File: config.mk
export PLATFORM = asap7
export DESIGN_NAME = pipeline_flush_controller
export DESIGN_NICKNAME = d
export VERILOG_FILES = /design/src/rtl/lc3b_types.sv /design/src/rtl/sat_counter16.sv /design/src/rtl/pipeline_flush_controller.sv
export SDC_FILE = /design/constraint.sdc
export NUM_CORES = 1
export LEC_CHECK = 0
export ABC_CLOCK_PERIOD_IN_PS = 280
export BUFFER_PORTS_ARGS = -buffer_cell BUFx2_ASAP7_75t_R
export CAP_MARGIN = 20
export CORE_MARGIN = 0.75
export CORE_UTILIZATION = 40
export CORNER = TC
export CTS_CLUSTER_DIAMETER = 25
export DETAILED_ROUTE_END_ITERATION = 10
export PLACE_DENSITY = 0.66
export SETUP_SLACK_MARGIN = 10.0
export SLEW_MARGIN = 20
export SYNTH_ARGS = -nofsm -noshare
export SYNTH_HDL_FRONTEND = slang
export SYNTH_SLANG_ARGS = --single-unit
File: constraint.sdc
# times in ps, capacitances in fF
create_clock -name clk -period 280 [get_ports clk]
set_input_delay 56 -clock clk [delete_from_list [all_inputs] [get_ports clk]]
set_output_delay 56 -clock clk [all_outputs]
set_load 0.5 [all_outputs]
File: src/rtl/lc3b_types.sv
// Shared LC-3b pipeline types: flush controller state encoding and default depths.
package lc3b_types;

  typedef enum logic [1:0] {
    S_IDLE     = 2'd0,
    S_SQUASH   = 2'd1,
    S_LU_STALL = 2'd2
  } flush_state_t;

  localparam int unsigned SQUASH_DEPTH_DEFAULT = 3;
  localparam int unsigned LU_CYCLES_DEFAULT    = 1;

endpackage

File: src/rtl/sat_counter16.sv
// 16-bit up-counter with enable and asynchronous active-low clear; sticks at 0xFFFF.
module sat_counter16 (
  input  logic        clk,
  input  logic        clr_n,
  input  logic        en,
  output logic [15:0] count
);

  always_ff @(posedge clk or negedge clr_n) begin
    if (!clr_n) begin
      count <= '0;
    end else if (en && (count != '1)) begin
      count <= count + 16'd1;
    end
  end

endmodule

File: src/rtl/pipeline_flush_controller.sv
// Control-hazard scheduler: arbitrates mem stalls, branch redirects and load-use bubbles,
// and squashes wrong-path write enables for SQUASH_DEPTH issue slots after a redirect.
module pipeline_flush_controller
  import lc3b_types::*;
#(
  parameter int unsigned SQUASH_DEPTH = SQUASH_DEPTH_DEFAULT,
  parameter int unsigned LU_CYCLES    = LU_CYCLES_DEFAULT,
  parameter int unsigned CNT_W        = 3
) (
  input  logic        clk,
  input  logic        rst_n,
  input  logic        branch_taken,
  input  logic        uncond_branch,
  input  logic        load_use_hazard,
  input  logic        mem_stall,
  input  logic        load_regfile_in,
  input  logic        mem_write_in,
  input  logic        branch_enable_in,
  output logic        load_regfile_out,
  output logic        mem_write_out,
  output logic        branch_enable_out,
  output logic        pc_redirect,
  output logic        stall_if,
  output logic        stall_id,
  output logic        bubble_ex,
  output logic        flush_busy,
  output logic [15:0] redirect_count
);

  flush_state_t     state;
  logic [CNT_W-1:0] cnt;
  logic             redirect;
  logic             redirect_accept;
  logic             lu_accept;

  assign redirect        = (branch_taken | uncond_branch) & ~mem_stall;
  assign redirect_accept = redirect & (state != S_SQUASH);
  assign lu_accept       = load_use_hazard & ~mem_stall & (state == S_IDLE) & ~redirect;

  always_ff @(posedge clk or negedge rst_n) begin
    if (!rst_n) begin
      state <= S_IDLE;
      cnt   <= '0;
    end else if (!mem_stall) begin
      unique case (state)
        S_IDLE: begin
          if (redirect) begin
            state <= S_SQUASH;
            cnt   <= CNT_W'(SQUASH_DEPTH);
          end else if (lu_accept && (LU_CYCLES > 1)) begin
            state <= S_LU_STALL;
            cnt   <= CNT_W'(LU_CYCLES - 1);
          end
        end
        S_SQUASH: begin
          if (cnt == CNT_W'(1)) begin
            state <= S_IDLE;
            cnt   <= '0;
          end else begin
            cnt <= cnt - CNT_W'(1);
          end
        end
        S_LU_STALL: begin
          if (redirect) begin
            state <= S_SQUASH;
            cnt   <= CNT_W'(SQUASH_DEPTH);
          end else if (cnt == CNT_W'(1)) begin
            state <= S_IDLE;
            cnt   <= '0;
          end else begin
            cnt <= cnt - CNT_W'(1);
          end
        end
        default: begin
          state <= S_IDLE;
          cnt   <= '0;
        end
      endcase
    end
  end

  // Reset is folded in here too so every control output is low while rst_n is held.
  always_comb begin
    load_regfile_out  = 1'b0;
    mem_write_out     = 1'b0;
    branch_enable_out = 1'b0;
    pc_redirect       = 1'b0;
    stall_if          = 1'b0;
    stall_id          = 1'b0;
    bubble_ex         = 1'b0;
    flush_busy        = 1'b0;
    if (rst_n) begin
      flush_busy = (state == S_SQUASH);
      if (mem_stall) begin
        stall_if = 1'b1;
        stall_id = 1'b1;
      end else if (state == S_SQUASH) begin
        flush_busy = 1'b1;
      end else begin
        load_regfile_out  = load_regfile_in;
        mem_write_out     = mem_write_in;
        branch_enable_out = branch_enable_in;
        if (redirect) begin
          pc_redirect = 1'b1;
        end else if (lu_accept || (state == S_LU_STALL)) begin
          stall_if  = 1'b1;
          stall_id  = 1'b1;
          bubble_ex = 1'b1;
        end
      end
    end
  end

  sat_counter16 u_redirect_cnt (
    .clk   (clk),
    .clr_n (rst_n),
    .en    (redirect_accept),
    .count (redirect_count)
  );

endmodule

* Word level (Yosys, flattened, before mapping)
Cells that the tools add are included.
** Word-level totals
- Output and inout bits :: 24
- Word-level logic and storage cells :: 54
- Bits of input ports :: 9
- Register bits after elaboration :: 21
** Operators by class
- Bitwise operators :: 8
- Add/subtract/negate cells :: 2
- Reduce and logical (&&, ||, !) cells :: 4
- Mux-type cells :: 31
- Equality and inequality tests :: 6
** Operators by type and width (number)
- $mux W1 :: 23
- $add A16 B1 Y16 const B :: 1
- $ne A16 B16 Y1 const B :: 1
- $mux W3 :: 3
- $pmux W3 S3 :: 1
- $mux W2 :: 3
- $pmux W2 S3 :: 1
- $and A1 B1 Y1 :: 5
- $eq A3 B1 Y1 const B :: 1
- $sub A3 B1 Y3 const B :: 1
- $eq A2 B1 Y1 const B :: 1
- $eq A2 B2 Y1 const B :: 1
- $logic_not A2 Y1 :: 1
- $ne A2 B1 Y1 const B :: 1
- $ne A2 B2 Y1 const B :: 1
- $not A1 Y1 :: 2
- $reduce_and A2 Y1 :: 1
- $logic_and A1 B1 Y1 :: 1
- $logic_or A1 B1 Y1 :: 1
- $or A1 B1 Y1 :: 1

* Depth between registers and ports, before layout
Gate-level depths: netlist of the first run.
- Depth in word-level cells :: 10
- Depth in mapped cells :: 6
- Depth with buffers taken out :: 5

* Hierarchy
From an unflattened synthesis of the first run, not the netlist that was laid out.
** Second synthesis, totals
- Cell total of the unflattened synthesis :: 128
- Area, all modules :: 18.181 µm²
** By module, submodules not included
- sat_counter16 :: cells each 79, instances 1, area each 12.101 µm², sequential area each 6.065 µm²
- pipeline_flush_controller :: cells each 49, instances 1, area each 6.080 µm², sequential area each 1.895 µm²

* Least setup slack after synthesis of the first run
Ideal clock, no wire load.
- Kind :: register to register
- Start :: register u_redirect_cnt.count[3]
- End :: register u_redirect_cnt.count[7]
- Setup time :: 28.6 ps
- Stages on the path, launching flop included :: 6
- Data required time :: 251.4 ps
- Path slack :: 20.6 ps
- Path buffers :: 0
- Arrival :: 230.8 ps
- Clock period less this slack :: 259.4 ps
- Path through :: DFFASRHQNx1 > OR5x1 > INVx2 > AND5x1 > OA21x2 > XNOR2x1
** Between the ends
- Word-level cells in the longest chain between the ends :: 2
- Elaborated cells between the ends (all ways) :: 3
- Classes of those cells :: add/sub: 1; eq/ne: 1; reduce/logical: 1
** RTL lines
- from (decl) :: line sat_counter16.sv:6 : output logic [15:0] count
- from (signal assigned) :: line sat_counter16.sv:13 : count <= count + 16'd1;
- branches (longest 2 deep; another with $add A16 B1 Y16)
Several ways; the timed one is not identified.
A chain may end at the register's enable or synchronous reset.

* Worst setup path after layout of the first run
- Start :: register state[0]
- End :: output bubble_ex
** Between the ends
- Word-level cells in the longest chain between the ends :: 9
- Elaborated cells between the ends (all ways) :: 11
- Classes of those cells :: eq/ne: 2; mux: 5; bitwise: 2; reduce/logical: 2
** RTL lines
- from (decl) :: line pipeline_flush_controller.sv:30 : flush_state_t state;
- from (signal assigned) :: line pipeline_flush_controller.sv:42 : state <= S_IDLE;
- from (signal assigned) :: line pipeline_flush_controller.sv:48 : state <= S_SQUASH;
- from (signal assigned) :: line pipeline_flush_controller.sv:51 : state <= S_LU_STALL;
- $logic_not A2 Y1 :: line pipeline_flush_controller.sv:38 : assign lu_accept = load_use_hazard & ~mem_stall & (state == S_IDLE) & ~redirect;
- $and A1 B1 Y1 (2 in series) :: line pipeline_flush_controller.sv:38
- $logic_or A1 B1 Y1 :: line pipeline_flush_controller.sv:105 : end else if (lu_accept || (state == S_LU_STALL)) begin
- $mux W1 :: line pipeline_flush_controller.sv:105
- $mux W1 :: line pipeline_flush_controller.sv:103 : if (redirect) begin
- $mux W1 * :: line pipeline_flush_controller.sv:97 : end else if (state == S_SQUASH) begin
- $mux W1 * :: line pipeline_flush_controller.sv:94 : if (mem_stall) begin
- $mux W1 * :: line pipeline_flush_controller.sv:92 : if (rst_n) begin
- to (decl) :: line pipeline_flush_controller.sv:25 : output logic bubble_ex,
Mark *: on every way between the ends. The rest lies on a longest branch, timed or not.

==> impl_metrics.ini, run 1 <==
[global_routing]
grt_remaining_overflow = 0
grtUsageTotal_pct = 7.04
vias_in_the_first_global_route = 1460
grt_first_pass_wirelength_um = 616
maximum_number_of_pins_on_one_net_before_global_route_repair = 14

[finish]
area.sequential_um2 = 7.96
area_of_the_multi_input_gates_um2 = 9.14
final_net_count = 212
antenna_cells = 0
layout.filler_cells = 246
fin_util_pct = 54.4
syn_to_final_growth_pct = 34.3
drive_above_1_share_pct = 40.1
final_design_area_no_fill_um2 = 25.0

[cts]
numCtsBuffers = 3
tritoncts_num_sinks = 21
tritoncts = built
clock_insertion_delay_at_the_later_pin_of_the_skew_report_ps = 49
clock_tree.htree_level_count = 1
cts.root.buffer_cell = BUFx2
cts-hold-fix-buffers = 0
clk_path_buf_depth = 2
cts.reportedPaths.clkPinSlew_ps = 39

[run_status]
outcome = finished, violations left
violations = setup timing

[logic_synthesis]
ys_ff_latch = 21
synth.yosys.seq_area_share_pct = 42.8
post_synth.cell_area_avg_um2 = 0.140
netlist-cell-type-count = 28
synth_flop_cell = DFFASRHQNx1
syn-instance-count = 133
post-synth-top-area-fraction_pct = 42.8
async_reset_ff_share_pct = 100
ys_warn_count = 1
synth_commonest_cells = INVx1 (23), DFFASRHQNx1 (21), OA21x2 (11), OR4x1 (8)
synthesis.area_um2 = 18.6
ys_top_cells_by_area = DFFASRHQNx1 (43%), XNOR2x1 (6.6%), OA21x2 (6.0%)
synthDominantAreaCellType = DFFASRHQNx1
post-synth-top-count-cell = INVx1

[route]
wl_m2_um = 131
wl_m4_um = 24
route.vias.total = 1455
final_antenna_net_count = 0
wl_per_cell_um = 1.46
m3_length_um = 187
first_pass_iteration_count_of_the_detailed_router = 2
detail_route.vias_per_cell = 5.77
drt_first_iter_violations = 9
wirelength_um = 368
drt_drc_violations_left = 0

[power]
vdd.ir_drop.worst_v = 0.00315
total_switching_power_w = 0.000135
power.share.switching_pct = 37.0
comb_power_share_pct = 45.8
power_report.internal_total_w = 0.000230
powerDensity_mw_per_mm2 = 14600
seqPwrFrac_pct = 39.4
power.static_leakage_nw = 21.0
pwr-share-clk_pct = 14.8

[worst_setup_path]
worst_r2r_path_depth = 5
timing.rr.start = u_redirect_cnt.count[4]
timing.critical_path.required_ps = 224
rrSetupSlack_ps = 22
worst_setup_path_end_kind = output port
path_max_fanout = 3
critPathArrivalTime_ps = 237
destination_of_the_worst_register_to_register_timing_path = u_redirect_cnt.count[7]
timing_worst_setup_path_type = reg -> out
startpoint_type = flop

[floorplanning]
initial_core_util_pct = 40.5
ioPinCount = 33
floorplan.die_area_um2 = 69.3
placeableCoreArea_um2 = 45.9
die_width_um = 8.32
die_h_um = 8.32
num_rows = 25

[timing]
grt_setup_unrepaired = yes
finalCriticalPeriod_ps = 293
final-max-slew-violation-count = 0
max_freq_ghz = 3.42
postLayoutSetupSlackWorst_ps = -12.7
tightest_slew_ps = 73.9
fin_skew_ps = 5.17
finalCritPeriodShare_pct = 105
setup_tns_ps = -68.6
final-hold-violation-count = 0
setup_viols_final = 6
maxSlewHeadroom_pct = 76.9

[placement]
placedInstanceArea_um2 = 23.9
place.gp.congestion = 0.538
post-dp-hpwl_um = 291
buffer_ports.inserted = 32

[hold_path]
min-delay-path-class = in -> async

[run]
cap_viol_max_count = 0
-- through the flow --
| stage | cells | total power (W) | setup WS [ps] | hold slack [ps] |
|---|---|---|---|---|
| 4_1_cts | 251 | 0.000365 | -14.4 | 19.8 |
| 3_3_place_gp | 241 | 0.000305 | 23.4 | 59.0 |
| 5_1_grt | 252 | 0.000381 | -19.8 | 20.2 |
| 6_report | 252 | 0.000365 | -12.7 | 21.0 |
| 3_5_place_dp | 241 | 0.000307 | 20.6 | 60.6 |
| 2_1_floorplan | 153 | 0.000255 | 20.6 | 34.8 |
-- cells in the final DEF (no fill, tap or decap), drive strengths merged --
master,count
AND5,2
AND3,8
BUF,54
INV,25
NAND2,5
NOR2,6
OR5,3
XNOR2,12
OR3,4
AO221,1
OA21,11
AND2,5
AOI21,4
OAI21,4
DFFASRHQN,21
AO21,3
TIEHI,21
AOI211,1
AOI221,1
AND4,2
OR4,8
OR2,1
-- cell type report --
cell class,count,share of cell area [%]
clock buffer,4,1.69
inverter,25,4.55
tap,50,5.83
multi-input combinational,81,36.6
sequential,21,31.8
tie,21,3.67
timing repair buffer,50,15.9
-- flip-flops by register name, summed over array words and instances, names as in the netlist --
signal,flops
state,2
cnt,3
u_redirect_cnt.count,16
-- worst max-delay path: stages, from the launching register on --
cell and delay [ps]:
DFFASRHQNx1 76, BUFx3 26, OA21x2 23, OA21x2 23, AND3x1 24, BUFx3 17
-- power groups by stage --
stage	combinational [W]	clock, W	sequential [W]
3_3_place_gp	0.000159	0	0.000145
3_5_place_dp	0.000160	0	0.000146
2_1_floorplan	0.000111	0	0.000144
5_1_grt	0.000177	0.0000577	0.000146
6_report	0.000167	0.0000540	0.000144
4_1_cts	0.000166	0.0000556	0.000143
-- layer usage --
layer / GRT usage [%] / vias to the layer above / share of wire [%]
M5: 3.60 / 0 / 6.8
M6: 0 / 0 / 0
M1: - / 551 / -
M3: 14.7 / 82 / 51
M2: 14.5 / 796 / 36
M7: 0 / - / 0
M4: 1.53 / 26 / 6.5
-- how the worst max path moves through the flow --
stage,start,to,slack [ps],cells past startpoint
after floorplan,u_redirect_cnt.count[3],u_redirect_cnt.count[7],21,5
final,state[0],bubble_ex,-13,5
after global placement,u_redirect_cnt.count[4],u_redirect_cnt.count[7],23,5
after detailed placement,u_redirect_cnt.count[4],u_redirect_cnt.count[7],21,5
after global routing,state[0],bubble_ex,-20,5
after CTS,state[0],bubble_ex,-14,5
-- timing repair --
item / in CTS / in global routing
resized for setup: 5 / 0
endpoints found under the setup margin: 7 / 7
setup buffers: 6 / 1
cloned: 0 / 0
-- cells by family after synthesis --
logic type | share of synthesized area [%]
other | 0.235
flip-flops | 42.8
buffers and inverters | 8.22
AND/OR/NAND/NOR | 22.6
XOR/XNOR | 10.9
AO/OA/AOI/OAI | 15.3
Note: power is estimated with default switching activity, not from simulation.
==> run 2, diff against run 1 <==
--- a/config.mk
+++ b/config.mk
@@ -9,11 +9,11 @@
 export BUFFER_PORTS_ARGS = -buffer_cell BUFx2_ASAP7_75t_R
 export CAP_MARGIN = 20
 export CORE_MARGIN = 0.75
-export CORE_UTILIZATION = 40
+export CORE_UTILIZATION = 54
 export CORNER = TC
 export CTS_CLUSTER_DIAMETER = 25
 export DETAILED_ROUTE_END_ITERATION = 10
-export PLACE_DENSITY = 0.66
+export PLACE_DENSITY = 0.83
 export SETUP_SLACK_MARGIN = 10.0
 export SLEW_MARGIN = 20
 export SYNTH_ARGS = -nofsm -noshare
==> run 2 against run 1 <==
Effect of this change: largest power group unchanged; the run still ends with setup timing unresolved; critical path depth is the same; non-clock buffer count fell by 2; final area down 0.41%; critical path type unchanged.
==> impl_metrics.ini, run 2 (same netlist as run 1, synthesis figures left out) <==
[run_status]
outcome = finished, violations left
violations = setup timing

[floorplanning]
placeableCoreArea_um2 = 33.1
ioPinCount = 33
die_width_um = 7.37
die_h_um = 7.37
floorplan.die_area_um2 = 54.3
num_rows = 21
initial_core_util_pct = 56.3

[worst_setup_path]
crit_end = mem_write_out
worst_setup_path_end_kind = output port
critical_path.cell_chain = INVx3 > NAND2x2 > AND3x4 > AND2x2 > BUFx3
destination_of_the_worst_register_to_register_timing_path = u_redirect_cnt.count[7]
critPathArrivalTime_ps = 226
timing_worst_setup_path_type = reg -> out
rrSetupSlack_ps = 22
crit_path_start = state[0]
startpoint_type = flop
path_max_fanout = 3
cpPeakStageDelay_ps = 80
worst_path_max_delay_cell = DFFASRHQNx1
timing.rr.start = u_redirect_cnt.count[4]
timing.critical_path.required_ps = 224
worst_r2r_path_depth = 5

[power]
seqPwrFrac_pct = 41.3
vdd.ir_drop.worst_v = 0.00755
total_power_w = 0.000357
total_switching_power_w = 0.000134
comb_power_share_pct = 43.7
power.static_leakage_nw = 21.5
pwr-share-clk_pct = 15.0
power_report.internal_total_w = 0.000224
power.share.switching_pct = 37.4
powerDensity_mw_per_mm2 = 14300

[timing]
final-hold-violation-count = 0
maxSlewHeadroom_pct = 77.3
grt_setup_unrepaired = yes
finalCritPeriodShare_pct = 101
fin_skew_ps = 3.91
final-max-slew-violation-count = 0
max_freq_ghz = 3.55
setup_viols_final = 3
postLayoutSetupSlackWorst_ps = -2.08
finalCriticalPeriod_ps = 282
tightest_slew_ps = 72.7
whs_ps = 17.3

[finish]
final_net_count = 210
layout.filler_cells = 165
layout.cells.most_common = BUFx2
top_register = u_redirect_cnt.count
antenna_cells = 0
syn_to_final_growth_pct = 33.7
biggestRegsByFlops = u_redirect_cnt.count (16), cnt (3), state (2)
fin_util_pct = 75.3
drive_above_1_share_pct = 40.0
commonest_non_fill_non_tap_cells_in_the_layout = BUFx2 (30), INVx1 (23), DFFASRHQNx1 (21), TIEHIx1 (21), BUFx3 (19)
number_of_flip_flops_under_the_largest_register_name = 16

[route]
route.vias.total = 1394
wirelength_um = 349
first_pass_iteration_count_of_the_detailed_router = 4
drt_first_iter_violations = 34
detail_route.vias_per_cell = 5.76
wl_per_cell_um = 1.44
final_antenna_net_count = 0
drt_drc_violations_left = 0

[cts]
clk_path_buf_depth = 2
clock_insertion_delay_at_the_later_pin_of_the_skew_report_ps = 48
tritoncts = built
cts.reportedPaths.clkPinSlew_ps = 36
clock_tree.htree_level_count = 1
cts.root.buffer_cell = BUFx2
numCtsBuffers = 3
tritoncts_num_sinks = 21

[placement]
place_ws_ps = 19.4
buffer_ports.inserted = 32
place.gp.congestion = 0.470
post-dp-hpwl_um = 278

[global_routing]
maximum_number_of_pins_on_one_net_before_global_route_repair = 13
grt_remaining_overflow = 0
grt_first_pass_wirelength_um = 611
vias_in_the_first_global_route = 1476
grtUsageTotal_pct = 9.11

[run]
cap_viol_max_count = 0

[hold_path]
min-delay-path-class = in -> async
-- run 2: cell count changes in the layout (fill, tap and decap cells not counted), sizes merged --
cell  delta
BUF      -2
-- run 2: cell type report --
class / count / area [um2] / share of cell area, %
Clock buffer: 4 / 0.423 / 1.70
Inverter: 25 / 1.14 / 4.57
Multi-Input combinational cell: 81 / 9.32 / 37.4
Sequential cell: 21 / 7.96 / 32.0
Tap cell: 42 / 1.22 / 4.92
Tie cell: 21 / 0.919 / 3.69
Timing Repair Buffer: 48 / 3.92 / 15.7
-- run 2: critical path, delay by kind of cell, from the launching register on --
family	cells	cell delay, ps
buf+inv	2	36
flops	1	80
simple gates	3	61
-- run 2: what timing repair did --
| item | 4_1_cts | 5_1_grt |
|---|---|---|
| endpoints found under the setup margin | 7 | 8 |
| pin swaps | 6 | 2 |
| setup buffers | 6 | 1 |
| gates resized for setup | 8 | 3 |
| hold buffers | 0 | 2 |
| hold endpoints to repair | 0 | 1 |
-- run 2: routing by layer --
layer | GRT usage [%] | vias up | wire length [um]
M1 | - | 547 | -
M2 | 17.8 | 727 | 112
M3 | 20.8 | 96 | 190
M4 | 2.41 | 24 | 29
M5 | 3.38 | 0 | 16
M6 | 0 | 0 | 0
M7 | 0 | - | 0
-- run 2: worst min path at each step --
stage | start | to | slack [ps] | cells past startpoint
final | rst_n | cnt[0] | 17 | 2
after global placement | u_redirect_cnt.count[15] | u_redirect_cnt.count[15] | 59 | 1
after CTS | rst_n | cnt[1] | 0.6 | 1
after detailed placement | rst_n | cnt[1] | 59 | 1
after global routing | rst_n | cnt[0] | 16 | 2
after floorplan | rst_n | cnt[0] | 35 | 0
-- run 2: stage by stage --
stage | instances | cell area [um2] | TNS, ps
floorplan | 153 | 19.5 | 0
global route | 242 | 24.9 | -47.2
detailed placement | 229 | 23.3 | 0
finish | 242 | 24.9 | -4.46
CTS | 239 | 24.4 | -0.682
global placement | 229 | 23.3 | 0
-- run 2: power groups by stage --
| stage | Combinational [W] | Sequential (W) | Clock [W] |
|---|---|---|---|
| global placement | 0.000145 | 0.000149 | 0 |
| CTS | 0.000153 | 0.000147 | 0.0000541 |
| finish | 0.000156 | 0.000147 | 0.0000535 |
| floorplan | 0.000111 | 0.000144 | 0 |
| detailed placement | 0.000148 | 0.000150 | 0 |
| global route | 0.000165 | 0.000150 | 0.0000573 |
==> run 3, diff against run 2 <==
==> constraint.sdc (replaced) <==
# times in ps, capacitances in fF
create_clock -name clk -period 280 [get_ports clk]
set_input_delay 56 -clock clk [delete_from_list [all_inputs] [get_ports clk]]
set_output_delay 56 -clock clk [all_outputs]
set_load 2 [all_outputs]
==> run 3 against run 2 <==
Effect of this change: the flow still finishes with violations (setup timing); core utilization is 0.26 points higher; die area stayed put; final cell count stayed put; via count is 5.5% higher; worst hold slack worse by 0.45 ps; sequential share of layout area is 0.11 points lower; sequential cell count stayed put; final area is 0.35% higher; wire length is 4.9% higher; largest cell class unchanged; highest routed layer unchanged.
==> impl_metrics.ini, run 3 (same netlist as run 1, synthesis figures left out) <==
[floorplanning]
initial_core_util_pct = 56.3
floorplan.die_area_um2 = 54.3
num_rows = 21
ioPinCount = 33
placeableCoreArea_um2 = 33.1
die_h_um = 7.37
die_width_um = 7.37

[finish]
syn_to_final_growth_pct = 34.2
drive_above_1_share_pct = 40.5
biggestRegsByFlops = u_redirect_cnt.count (16), cnt (3), state (2)
final_design_area_no_fill_um2 = 25.0
top_register = u_redirect_cnt.count
fin_util_pct = 75.6
antenna_cells = 0
final_net_count = 210
commonest_non_fill_non_tap_cells_in_the_layout = BUFx2 (29), INVx1 (22), DFFASRHQNx1 (21), TIEHIx1 (21), BUFx3 (17)
layout.cells.most_common = BUFx2
layout.filler_cells = 184
number_of_flip_flops_under_the_largest_register_name = 16

[timing]
grt_setup_unrepaired = yes
finalCriticalPeriod_ps = 283
final-hold-violation-count = 0
postLayoutSetupSlackWorst_ps = -3.39
setup_viols_final = 4
tightest_slew_ps = 72.6
fin_skew_ps = 3.97
max_freq_ghz = 3.53
maxSlewHeadroom_pct = 77.3
final-max-slew-violation-count = 0
finalCritPeriodShare_pct = 101

[worst_setup_path]
path_max_fanout = 3
worst_setup_path_end_kind = output port
timing_worst_setup_path_type = reg -> out
timing.critical_path.required_ps = 224
startpoint_type = flop
critPathArrivalTime_ps = 227

[run_status]
outcome = finished, violations left
violations = setup timing

[cts]
tritoncts_num_sinks = 21
clock_insertion_delay_at_the_later_pin_of_the_skew_report_ps = 47
cts.reportedPaths.clkPinSlew_ps = 36
clock_tree.htree_level_count = 1
cts.root.buffer_cell = BUFx2
clk_path_buf_depth = 2
tritoncts = built
numCtsBuffers = 3

[route]
detail_route.vias_per_cell = 6.07
final_antenna_net_count = 0
wirelength_um = 366
wl_per_cell_um = 1.51
route.vias.total = 1470
first_pass_iteration_count_of_the_detailed_router = 2
drt_first_iter_violations = 14
drt_drc_violations_left = 0

[power]
power.share.switching_pct = 40.4
power_report.internal_total_w = 0.000216
vdd.ir_drop.worst_v = 0.00716
pwr-share-clk_pct = 11.5
powerDensity_mw_per_mm2 = 14500
power.static_leakage_nw = 22.0
comb_power_share_pct = 47.8
total_switching_power_w = 0.000147
seqPwrFrac_pct = 40.8

[global_routing]
grtUsageTotal_pct = 8.87
grt_remaining_overflow = 0
vias_in_the_first_global_route = 1397
grt_first_pass_wirelength_um = 595
maximum_number_of_pins_on_one_net_before_global_route_repair = 12

[hold_path]
min-delay-path-class = in -> async

[placement]
placedInstanceArea_um2 = 23.3
buffer_ports.inserted = 32
post-dp-hpwl_um = 286
place.gp.congestion = 0.466

[run]
cap_viol_max_count = 0
[run 3: timing repair]
item	4_1_cts	5_1_grt
endpoints found under the hold margin	0	2
endpoints found under the setup margin	7	8
pin swaps	6	2
hold buffers	0	1
setup buffers	5	3
resized for setup	9	7
[run 3: per-layer routing]
metal	track usage, %	wire length, um
M3	20.3	198
M7	0	0
M2	17.5	118
M4	2.17	32
M6	0	0
M5	3.12	16
[run 3: power by group through the flow]
stage / Combinational, W / Clock (W) / Sequential (W)
global placement: 0.000157 / 0 / 0.000149
global route: 0.000180 / 0.0000445 / 0.000150
floorplan: 0.000123 / 0 / 0.000144
finish: 0.000173 / 0.0000416 / 0.000148
CTS: 0.000166 / 0.0000419 / 0.000148
detailed placement: 0.000160 / 0 / 0.000151
[run 3: final cells by class]
cell class,instances,area (um2),area share (%)
multi-input combinational,81,9.26,37.0
sequential,21,7.96,31.9
timing repair buffer,48,4.18,16.7
tap,42,1.22,4.90
inverter,25,1.15,4.61
tie,21,0.919,3.68
clock buffer,4,0.292,1.17
[run 3: worst paths after layout]
check	from	to	slack, ps	cells after the start
min	rst_n	cnt[1]	17	2
max	state[0]	load_regfile_out	-3	5
max reg2reg	u_redirect_cnt.count[12]	u_redirect_cnt.count[2]	21	5
min in group clk	mem_stall	state[1]	41	2
min reg2reg	u_redirect_cnt.count[15]	u_redirect_cnt.count[15]	58	1
max in group asynchronous	rst_n	u_redirect_cnt.count[9]	205	3
[run 3: per-stage QoR]
step	hold WS, ps	setup TNS, ps	std cells	power, W	setup slack (ps)
finish	16.8	-9.60	242	0.000363	-3.39
global route	16.1	-56.9	242	0.000375	-11.4
CTS	0.450	-5.27	238	0.000355	-2.28
detailed placement	58.8	0	229	0.000310	21.0
global placement	59.4	0	229	0.000306	23.6
floorplan	34.8	0	153	0.000267	20.6
[run 3: critical path: stages (launching register included)]
cell	delay (ps)
DFFASRHQNx1	79
INVx3	20
NAND2x2	12
AND3x4	29
AND2x2	22
BUFx6f	17
